==> src/rtl/instruction_loader.sv <==
// Byte-serial loader for the CPU instruction memory.
// It takes a framed stream over a valid/ready handshake. The frame is a count byte, then
// little-endian 32-bit words, then an XOR checksum byte. Each assembled word is written to
// memory with a one-cycle strobe. The CPU is held in reset until a frame with a good
// checksum has been fully loaded.
module instruction_loader #(
  parameter int unsigned NUM_WORDS     = 16,
  parameter int unsigned ADDRESS_WIDTH = 4
) (
  input  logic                     clock,
  input  logic                     reset,
  input  logic                     start,
  input  logic [7:0]               byte_in,
  input  logic                     byte_valid,
  output logic                     byte_ready,
  output logic                     write_enable,
  output logic [ADDRESS_WIDTH-1:0] write_address,
  output logic [31:0]              write_data,
  output logic                     cpu_hold,
  output logic                     done,
  output logic                     error
);

  typedef enum logic [2:0] {
    StIdle,
    StHeader,
    StData,
    StWrite,
    StCheck,
    StRun,
    StError
  } state_e;

  localparam logic [7:0] MaxCount = 8'(NUM_WORDS);

  state_e                   state_q, state_d;
  logic [7:0]               count_q, count_d;
  logic [7:0]               checksum_q, checksum_d;
  logic [1:0]               idx_q, idx_d;
  logic [ADDRESS_WIDTH-1:0] word_q, word_d;
  logic [31:0]              data_q, data_d;

  logic xfer;
  logic last_word;
  logic start_ok;

  assign xfer      = byte_valid && byte_ready;
  // True in WRITE when this word is the last one of the frame. The word index is then held,
  // so it never reaches count and the address never wraps.
  assign last_word = (8'(word_q) + 8'd1) == count_q;
  assign start_ok  = start && (state_q == StIdle || state_q == StRun || state_q == StError);

  // State and datapath registers, asynchronously cleared
  always_ff @(posedge clock or posedge reset) begin
    if (reset) begin
      state_q    <= StIdle;
      count_q    <= 8'd0;
      checksum_q <= 8'd0;
      idx_q      <= 2'd0;
      word_q     <= '0;
      data_q     <= 32'd0;
    end else begin
      state_q    <= state_d;
      count_q    <= count_d;
      checksum_q <= checksum_d;
      idx_q      <= idx_d;
      word_q     <= word_d;
      data_q     <= data_d;
    end
  end

  // Next-state logic
  always_comb begin
    state_d = state_q;
    case (state_q)
      StIdle, StRun, StError: begin
        if (start) state_d = StHeader;
      end
      StHeader: begin
        if (xfer) begin
          if (byte_in == 8'd0 || byte_in > MaxCount) state_d = StError;
          else                                       state_d = StData;
        end
      end
      StData: begin
        if (xfer && idx_q == 2'd3) state_d = StWrite;
      end
      StWrite: begin
        state_d = last_word ? StCheck : StData;
      end
      StCheck: begin
        if (xfer) state_d = (byte_in == checksum_q) ? StRun : StError;
      end
      default: state_d = StIdle;
    endcase
  end

  // Datapath next values: header capture, byte assembly, checksum and word index
  always_comb begin
    count_d    = count_q;
    checksum_d = checksum_q;
    idx_d      = idx_q;
    word_d     = word_q;
    data_d     = data_q;
    if (start_ok) begin
      checksum_d = 8'd0;
      idx_d      = 2'd0;
      word_d     = '0;
    end
    case (state_q)
      StHeader: begin
        if (xfer) begin
          count_d    = byte_in;
          checksum_d = byte_in;
        end
      end
      StData: begin
        if (xfer) begin
          data_d[{idx_q, 3'b000} +: 8] = byte_in;
          checksum_d                   = checksum_q ^ byte_in;
          idx_d                        = idx_q + 2'd1;
        end
      end
      StWrite: begin
        if (!last_word) word_d = word_q + 1'b1;
      end
      default: ;
    endcase
  end

  // Outputs decoded from registered state only
  always_comb begin
    byte_ready    = (state_q == StHeader) || (state_q == StData) || (state_q == StCheck);
    write_enable  = (state_q == StWrite);
    write_address = word_q;
    write_data    = data_q;
    cpu_hold      = (state_q != StRun);
    done          = (state_q == StRun);
    error         = (state_q == StError);
  end

endmodule

==> config.mk <==
export PLATFORM = ihp-sg13g2
export DESIGN_NAME = instruction_loader
export DESIGN_NICKNAME = d
export VERILOG_FILES = /design/src/rtl/instruction_loader.sv
export SDC_FILE = /design/constraint.sdc
export NUM_CORES = 1
export LEC_CHECK = 0
export ABC_AREA = 1
export BUFFER_PORTS_ARGS = -buffer_cell sg13g2_buf_2
export CAP_MARGIN = 10
export CORE_MARGIN = 35
export CORE_UTILIZATION = 45
export CTS_CLUSTER_SIZE = 7
export DETAILED_ROUTE_END_ITERATION = 6
export GPL_TIMING_DRIVEN = 0
export HOLD_SLACK_MARGIN = 0.08
export PLACE_DENSITY_LB_ADDON = 0.2
export SLEW_MARGIN = 20
export SYNTH_ARGS = -nofsm -noshare
export SYNTH_HDL_FRONTEND = slang
export SYNTH_SLANG_ARGS = --single-unit
==> constraint.sdc <==
create_clock -name clock -period 1.36 [get_ports clock]
set_clock_uncertainty 0.05 [all_clocks]
set_input_delay 0.204 -clock clock [delete_from_list [all_inputs] [get_ports clock]]
set_output_delay 0.204 -clock clock [all_outputs]
set_load 0.03 [all_outputs]
==> ihp-sg13g2_excerpts/config.mk <==
# From ihp-sg13g2/config.mk (excerpt)
# A value set with ?= is a default, which the design's own settings replace.
export DONT_USE_CELLS += \
sg13g2_lgcp_1 \
sg13g2_sighold \
sg13g2_slgcp_1 \
sg13g2_dfrbp_2
export MIN_ROUTING_LAYER    ?= Metal2
export MAX_ROUTING_LAYER    ?= Metal5
==> ihp-sg13g2_excerpts/tech.lef <==
# From ihp-sg13g2/lef/sg13g2_tech.lef (excerpt)
LAYER Metal2
  TYPE ROUTING ;
  DIRECTION VERTICAL ;
  PITCH 0.48 ;
  WIDTH 0.20 ;
END Metal2
LAYER Metal3
  TYPE ROUTING ;
  DIRECTION HORIZONTAL ;
  PITCH 0.42 ;
  WIDTH 0.20 ;
END Metal3
LAYER Metal4
  TYPE ROUTING ;
  DIRECTION VERTICAL ;
  PITCH 0.48 ;
  WIDTH 0.20 ;
END Metal4
LAYER Metal5
  TYPE ROUTING ;
  DIRECTION HORIZONTAL ;
  PITCH 0.42 ;
  WIDTH 0.20 ;
END Metal5
# From ihp-sg13g2/lef/sg13g2_stdcell.lef (excerpt)
SITE CoreSite
  CLASS CORE ;
  SIZE 0.48 BY 3.78 ;
END CoreSite
==> ihp-sg13g2_excerpts/setRC.tcl <==
# From ihp-sg13g2/setRC.tcl (excerpt)
# kohm/um and pF/um, for estimates until the routed wires are extracted.
set_layer_rc -layer Metal2 -resistance 2.53519E-03 -capacitance 1.69121E-04
set_layer_rc -layer Metal3 -resistance 1.54329E-03 -capacitance 1.82832E-04
set_layer_rc -layer Metal4 -resistance 6.31424E-04 -capacitance 1.66454E-04
set_layer_rc -layer Metal5 -resistance 6.84051E-04 -capacitance 8.57431E-05
set_wire_rc -signal -resistance 2.07259E-03 -capacitance 1.73072E-04
set_wire_rc -clock -resistance 2.48603E-03 -capacitance 1.44812E-04
==> ihp-sg13g2_excerpts/cells.lib <==
/* Parts of the Liberty data used for synthesis and timing (excerpt, values as in the source). It
   holds, for a selection of cell families, the type with the most total area after synthesis. Some
   cells of the worst setup path after layout are included. Some of that path's arcs have their
   delay table, with only the index points near the path's slews and loads. Other cells, attributes
   and tables are omitted. */
/* ihp-sg13g2/lib/sg13g2_stdcell_typ_1p20V_25C.lib */
library (sg13g2_stdcell_typ_1p20V_25C) {
  delay_model : table_lookup;
  capacitive_load_unit (1,pf);
  leakage_power_unit : "1pW";
  time_unit : "1ns";
  voltage_unit : "1V";
  nom_temperature : 25;
  nom_voltage : 1.2;
  operating_conditions (sg13g2_stdcell_typ_1p20V_25C) {
    process : 1;
    temperature : 25;
    voltage : 1.2;
  }
  lu_table_template (TIMING_DELAY_7x7ds1) {
    variable_1 : input_net_transition;
    variable_2 : total_output_net_capacitance;
  }
  cell (sg13g2_buf_2) {
    area : 9.072;
    pin (X) {
      direction : "output";
      function : "A";
      timing () {
        related_pin : "A";
        timing_sense : positive_unate;
        timing_type : combinational;
        cell_rise (TIMING_DELAY_7x7ds1) {
          index_1 ("0.0966, 0.174");
          index_2 ("0.001, 0.0468");
          values ( \
            "0.0935084, 0.164723", \
            "0.117733, 0.190429" \
          );
        }
      }
    }
    pin (A) {
      direction : "input";
      capacitance : 0.00261926;
      rise_capacitance : 0.002663;
      fall_capacitance : 0.00257552;
    }
  }
  cell (sg13g2_buf_8) {
    area : 23.5872;
    pin (X) {
      direction : "output";
      function : "A";
      timing () {
        related_pin : "A";
        timing_sense : positive_unate;
        timing_type : combinational;
        cell_rise (TIMING_DELAY_7x7ds1) {
          index_1 ("0.0186, 0.0966");
          index_2 ("0.001, 0.1872, 0.312");
          values ( \
            "0.0558704, 0.128711, 0.172578", \
            "0.0936785, 0.167695, 0.211413" \
          );
        }
      }
    }
    pin (A) {
      direction : "input";
      capacitance : 0.00856578;
      rise_capacitance : 0.00870885;
      fall_capacitance : 0.00842272;
    }
  }
  cell (sg13g2_dfrbpq_1) {
    area : 48.9888;
    cell_leakage_power : 510.516;
    pin (Q) {
      direction : "output";
      function : "IQ";
    }
    pin (CLK) {
      direction : "input";
      capacitance : 0.00276968;
      rise_capacitance : 0.00296935;
      fall_capacitance : 0.00253673;
    }
    pin (D) {
      direction : "input";
      capacitance : 0.00141962;
      rise_capacitance : 0.00140953;
      fall_capacitance : 0.00142972;
    }
    pin (RESET_B) {
      direction : "input";
      capacitance : 0.00508666;
      rise_capacitance : 0.00509659;
      fall_capacitance : 0.00507838;
    }
    ff (IQ,IQN) {
      clear : "RESET_B'";
      clocked_on : "CLK";
      next_state : "D";
    }
  }
  cell (sg13g2_dfrbpq_2) {
    area : 50.8032;
    pin (Q) {
      direction : "output";
      function : "IQ";
      timing () {
        related_pin : "CLK";
        timing_sense : non_unate;
        timing_type : rising_edge;
        cell_fall (TIMING_DELAY_7x7ds1) {
          index_1 ("0.0186, 0.0966, 0.174");
          index_2 ("0.001, 0.0468");
          values ( \
            "0.166796, 0.229169", \
            "0.204373, 0.266674", \
            "0.229688, 0.291984" \
          );
        }
      }
    }
    pin (CLK) {
      direction : "input";
      capacitance : 0.00277906;
      rise_capacitance : 0.00297907;
      fall_capacitance : 0.00254571;
    }
    pin (D) {
      direction : "input";
      capacitance : 0.00142328;
      rise_capacitance : 0.00141333;
      fall_capacitance : 0.00143324;
    }
    pin (RESET_B) {
      direction : "input";
      capacitance : 0.00513072;
      rise_capacitance : 0.00514108;
      fall_capacitance : 0.00512209;
    }
    ff (IQ,IQN) {
      clear : "RESET_B'";
      clocked_on : "CLK";
      next_state : "D";
    }
  }
  cell (sg13g2_inv_1) {
    area : 5.4432;
    pin (Y) {
      direction : "output";
      function : "!(A)";
      timing () {
        related_pin : "A";
        timing_sense : negative_unate;
        timing_type : combinational;
        cell_rise (TIMING_DELAY_7x7ds1) {
          index_1 ("0.0186, 0.0966");
          index_2 ("0.001, 0.0234");
          values ( \
            "0.0205647, 0.0848969", \
            "0.0398334, 0.127379" \
          );
        }
      }
    }
    pin (A) {
      direction : "input";
      capacitance : 0.00286745;
      rise_capacitance : 0.0029192;
      fall_capacitance : 0.00281571;
    }
  }
  cell (sg13g2_nand2_1) {
    area : 7.2576;
    cell_leakage_power : 81.2456;
    pin (Y) {
      direction : "output";
      function : "!(A*B)";
    }
    pin (A) {
      direction : "input";
      capacitance : 0.00288593;
      rise_capacitance : 0.00292764;
      fall_capacitance : 0.00284422;
    }
    pin (B) {
      direction : "input";
      capacitance : 0.00297812;
      rise_capacitance : 0.00309603;
      fall_capacitance : 0.0028602;
    }
  }
  cell (sg13g2_nor3_2) {
    area : 16.3296;
    pin (Y) {
      direction : "output";
      function : "!(A+B+C)";
      timing () {
        related_pin : "A";
        timing_sense : negative_unate;
        timing_type : combinational;
        cell_fall (TIMING_DELAY_7x7ds1) {
          index_1 ("0.0186, 0.0966");
          index_2 ("0.001, 0.0468");
          values ( \
            "0.0262725, 0.0810748", \
            "0.0566135, 0.128272" \
          );
        }
      }
      timing () {
        related_pin : "B";
        timing_sense : negative_unate;
        timing_type : combinational;
        cell_rise (TIMING_DELAY_7x7ds1) {
          index_1 ("0.0186, 0.0966");
          index_2 ("0.001, 0.0468");
          values ( \
            "0.0646975, 0.269395", \
            "0.0892436, 0.298488" \
          );
        }
      }
    }
    pin (A) {
      direction : "input";
      capacitance : 0.00575969;
      rise_capacitance : 0.00569391;
      fall_capacitance : 0.00582547;
    }
    pin (B) {
      direction : "input";
      capacitance : 0.0057518;
      rise_capacitance : 0.00575015;
      fall_capacitance : 0.00575344;
    }
    pin (C) {
      direction : "input";
      capacitance : 0.00557185;
      rise_capacitance : 0.00574315;
      fall_capacitance : 0.00540054;
    }
  }
  cell (sg13g2_o21ai_1) {
    area : 9.072;
    cell_leakage_power : 126.64;
    pin (Y) {
      direction : "output";
      function : "!((A1+A2)*B1)";
    }
    pin (A1) {
      direction : "input";
      capacitance : 0.00337155;
      rise_capacitance : 0.00346418;
      fall_capacitance : 0.00327892;
    }
    pin (A2) {
      direction : "input";
      capacitance : 0.0033406;
      rise_capacitance : 0.00352754;
      fall_capacitance : 0.00315366;
    }
    pin (B1) {
      direction : "input";
      capacitance : 0.00320963;
      rise_capacitance : 0.00329962;
      fall_capacitance : 0.00311964;
    }
  }
  cell (sg13g2_xnor2_1) {
    area : 14.5152;
    cell_leakage_power : 194.767;
    pin (Y) {
      direction : "output";
      function : "!(A^B)";
    }
    pin (A) {
      direction : "input";
      capacitance : 0.00562179;
      rise_capacitance : 0.00565498;
      fall_capacitance : 0.0055886;
    }
    pin (B) {
      direction : "input";
      capacitance : 0.00508831;
      rise_capacitance : 0.00510961;
      fall_capacitance : 0.00506701;
    }
  }
}
; ---- The excerpt's cells in the synthesized netlist
[synth_cells_by_type]
columns = cell_type, n, total_area_um2
row1 = dfrbpq_1, 57, 2792.4
row2 = nand2_1, 76, 551.6
row3 = o21ai_1, 44, 399.2
row4 = xnor2_1, 12, 174.2
row5 = inv_1, 30, 163.3
row6 = buf_8, 2, 47.2
row7 = nor3_2, 2, 32.7
row8 = buf_2, 2, 18.1
row9 = other types (17), 80, 745.7
row10 = all cells, 305, 4924.2

; ---- Cell delays on the worst setup path of the routed design
; With extracted wires. A load is pins plus wire; the timer also models wire resistance, so a delay can differ from the table's value at that load.
[layout_path_start]
path_type = register to output
launch_clk_at_ns = 0.3280
[layout_path_arcs]
columns = cell_type, arc, edge_in_out, wire_delay_in_ns, input_slew_ns, output_load_pF, cell_delay_ns, out_arrival_ns
row1 = dfrbpq_2, CLK -> Q, rise -> fall, 0.0000, 0.0299, 0.0322, 0.2145, 0.5425
row2 = nor3_2, B -> Y, fall -> rise, 0.0004, 0.0618, 0.0160, 0.1460, 0.6888
row3 = buf_2, A -> X, rise -> rise, 0.0001, 0.1326, 0.0180, 0.1315, 0.8204
row4 = nor3_2, A -> Y, rise -> fall, 0.0001, 0.0502, 0.0090, 0.0493, 0.8698
row5 = inv_1, A -> Y, fall -> rise, 0.0001, 0.0416, 0.0159, 0.0735, 0.9434
row6 = buf_8, A -> X, rise -> rise, 0.0003, 0.0742, 0.0405, 0.0978, 1.0415
[layout_path_end]
t_arrival_ns = 1.0433
required_time_ns = 1.1060
slack_ns = 0.0627

==> impl_table.tex <==
\begin{tabular}{lr}
\hline
Metric & Value \\
\hline
\multicolumn{2}{l}{\textbf{Drt}} \\
Total vias in the final route & 2,479 \\
Detailed-routed wire length on Metal4 & 339 µm \\
Number of detailed-route iterations in the first pass & 4 \\
DR WL/cell & 27.0 µm \\
Count of nets left with antenna violations after detail routing & 0 \\
Number of DRC markers in iteration 0 & 149 \\
Metal2 Wirelength & 6.26 mm \\
Detailed-route wire length & 11.7 mm \\
Total Metal3 wirelength after detailed routing & 5.08 mm \\
Remaining DRCs & 0 \\
Vias per cell & 5.74 \\
\multicolumn{2}{l}{\textbf{Timing}} \\
Number of hold violations in the final report & 0 \\
Sum Neg Setup Slack & 0 ps \\
Final Cycle Share & 0.954 \\
Count of endpoints failing setup in the final report & 0 \\
Final WS setup & 62.7 ps \\
Post-Route Hold Slack & 95.9 ps \\
Max-slew headroom at the worst pin & 0.905 \\
Final slew viol count & 0 \\
Min Clock Period, post-route & 1300 ps \\
Pins over their fanout limit & 1 \\
Achievable frequency & 0.771 GHz \\
Tightest Pin Transition & 239 ps \\
\multicolumn{2}{l}{\textbf{Synthesis}} \\
Count of state elements after synthesis & 57 \\
Gate count after technology mapping & 305 \\
Mean post-synth cell area & 16.1 µm² \\
Number of nets produced by synthesis & 317 \\
Distinct cell type count after synthesis & 25 \\
Synth warn & 1 \\
Post-synthesis instance area & 4920 µm² \\
Share of the yosys chip area belonging to registers & 0.567 \\
\multicolumn{2}{l}{\textbf{Placement}} \\
Worst-case setup slack after placement & -366 ps \\
Post-DP Area & 5520 µm² \\
DP Wirelength & 8.46 mm \\
I/O Buffers & 52 \\
Final estimated routing congestion in global placement & 0.512 \\
\multicolumn{2}{l}{\textbf{Pwr}} \\
Leakage power total & 0.284 µW \\
Worst voltage drop across the vdd grid & 0.00777 V \\
Power consumption & 7410 µW \\
Cell Pwr Density & 1170 nW/µm² \\
\multicolumn{2}{l}{\textbf{Floorplan}} \\
Floorplan Core Area & 10,200 µm² \\
Number of core rows & 26 \\
Die outline width & 175 µm \\
Tap cells & 0 \\
Die Span Y & 175 µm \\
Number of top-level pins & 53 \\
Effective utilization at floorplan & 0.481 \\
Die area & 30,500 µm² \\
\multicolumn{2}{l}{\textbf{Clock network}} \\
Number of buffers created by CTS & 17 \\
Largest buffer count on any clock path & 2 \\
TritonCTS clock tree & done \\
Latest clock arrival within the worst-skew pair & 330 ps \\
Clk slew on worst S/H paths & 30 ps \\
CTS sink cnt & 57 \\
H-tree levels & 4 \\
Library cell used as clock root buffer & sg13g2\_buf\_4 \\
\multicolumn{2}{l}{\textbf{Setup path}} \\
Slowest cell on the critical path & sg13g2\_dfrbpq\_2 \\
Highest fanout seen on the critical path & 6 \\
Arrival time at the worst endpoint & 1040 ps \\
CP Launch Type & flop \\
Peak per-stage delay on the critical path & 210 ps \\
Worst endpoint required time & 1110 ps \\
Critical path capture point type & output pin \\
Crit-path most repeated cell & sg13g2\_nor3\_2 \\
Cells traversed along the worst timing path & nor3\_2, buf\_2, nor3\_2, inv\_1, buf\_8 \\
Crit Path Category & reg -> out \\
\multicolumn{2}{l}{\textbf{GRT}} \\
Maximum number of pins on one net before global-route repair & 17 \\
Initial antenna violation count & 0 \\
Wire length of the first global-routing pass & 16.8 mm \\
Global-route usage over all layers & 0.0498 \\
Vias in the first global route & 2,461 \\
Remaining Overflow, GRT & 0 \\
\multicolumn{2}{l}{\textbf{Outcome}} \\
Violated checks & max-fanout violations \\
Run status & finished with violations \\
\multicolumn{2}{l}{\textbf{Cells and area}} \\
Leading cell types in the layout, fill and taps excluded & sg13g2\_nand2\_1 (75), sg13g2\_buf\_2 (58), sg13g2\_dfrbpq\_1 (53) \\
Layout cell share with drive strength beyond 1 & 0.255 \\
Final layout net count & 439 \\
Diode insertion count for antenna repair & 0 \\
Leading cell type in the layout, fill and taps excluded & sg13g2\_nand2\_1 \\
Design area & 6360 µm² \\
Area grow syn2layout & 29.1\% \\
\multicolumn{2}{l}{\textbf{Min path}} \\
Path type of the worst min-delay path & in -> reg \\
\multicolumn{2}{l}{\textbf{Run}} \\
MaxCap Viol Count & 0 \\
\hline
\end{tabular}
-- critical path, delay by kind of cell (launching register included) --
kind	cells	cell delay [ps]
flip-flops	1	210
buffers and inverters	3	300
AND/OR/NAND/NOR	2	200
-- power by group --
part / internal [µW] / switching (µW) / total [µW]
Combinational: 943 / 1480 / 2430
Clock: 900 / 497 / 1400
Sequential: 3290 / 292 / 3580
-- registers in the layout (all words and copies together), names as in the netlist --
register and count:
write_data 32, checksum_q 8, count_q 8, write_address 4, state_q 3, idx_q 2
-- stage by stage --
step,utilization,instances
floorplan,-,305
detailed placement,0.539,374
CTS,0.599,411
global route,0.621,432
finish,0.621,432
global placement,0.527,357
-- per-layer routing --
layer / part of all wire / vias to the layer above / GRT usage
Metal5: 0 / - / 0
Metal4: 0.029 / 0 / 0.000426
Metal3: 0.43 / 60 / 0.0815
Metal2: 0.54 / 1146 / 0.121
Metal1: - / 1273 / -
-- area by class of cell --
type                    count  area, µm²
fillers                   540       3880
flip-flops and latches     57       2800
multi-input cells         206       1830
repair buffers            103        967
clock buffers              17        392
inverters                  33        194
plain buffers               9        138
clock inverters             7       38.1
-- synth_stat cells, drive strengths merged --
cell type	n	share of area
a22oi	1	0.0022
nor4	1	0.0022
xnor2	12	0.035
nor2	24	0.038
dfrbpq	57	0.57
a21oi	5	0.0092
o21ai	44	0.081
and2	1	0.0018
nand2b	10	0.020
nand4	2	0.0044
nor2b	1	0.0018
nor3	5	0.012
xor2	2	0.0059
inv	33	0.038
nand3	20	0.037
nand2	78	0.12
buf	9	0.028
-- worst paths after layout --
| path | start | end | slack [ps] | depth (start not counted) |
|---|---|---|---|---|
| max | state_q[0]$_DFFE_PP0P_ | byte_ready | 60 | 5 |
| min | byte_in[7] | checksum_q[7]$_DFF_PP0_ | 100 | 3 |
| max reg2reg | state_q[2]$_DFFE_PP0P_ | checksum_q[7]$_DFF_PP0_ | 60 | 12 |
| min reg2reg | write_data[19]$_DFFE_PP0P_ | write_data[19]$_DFFE_PP0P_ | 240 | 2 |
| max in group asynchronous | reset | write_data[4]$_DFFE_PP0P_ | 530 | 5 |
| min in group asynchronous | reset | checksum_q[7]$_DFF_PP0_ | 170 | 3 |
-- repair_timing --
action	CTS	global route
setup buffers	5	21
resized for setup	6	19
hold buffers	8	0
pin swaps	2	7
setup endpoints to repair	27	41
hold endpoints to repair	13	0
-- cells by family after synthesis --
family / synth area share
buffers and inverters: 0.0663
AO/OA/AOI/OAI: 0.0925
XOR/XNOR: 0.0413
flip-flops: 0.567
AND/OR/NAND/NOR: 0.233
(Power assumes the default switching activity.)
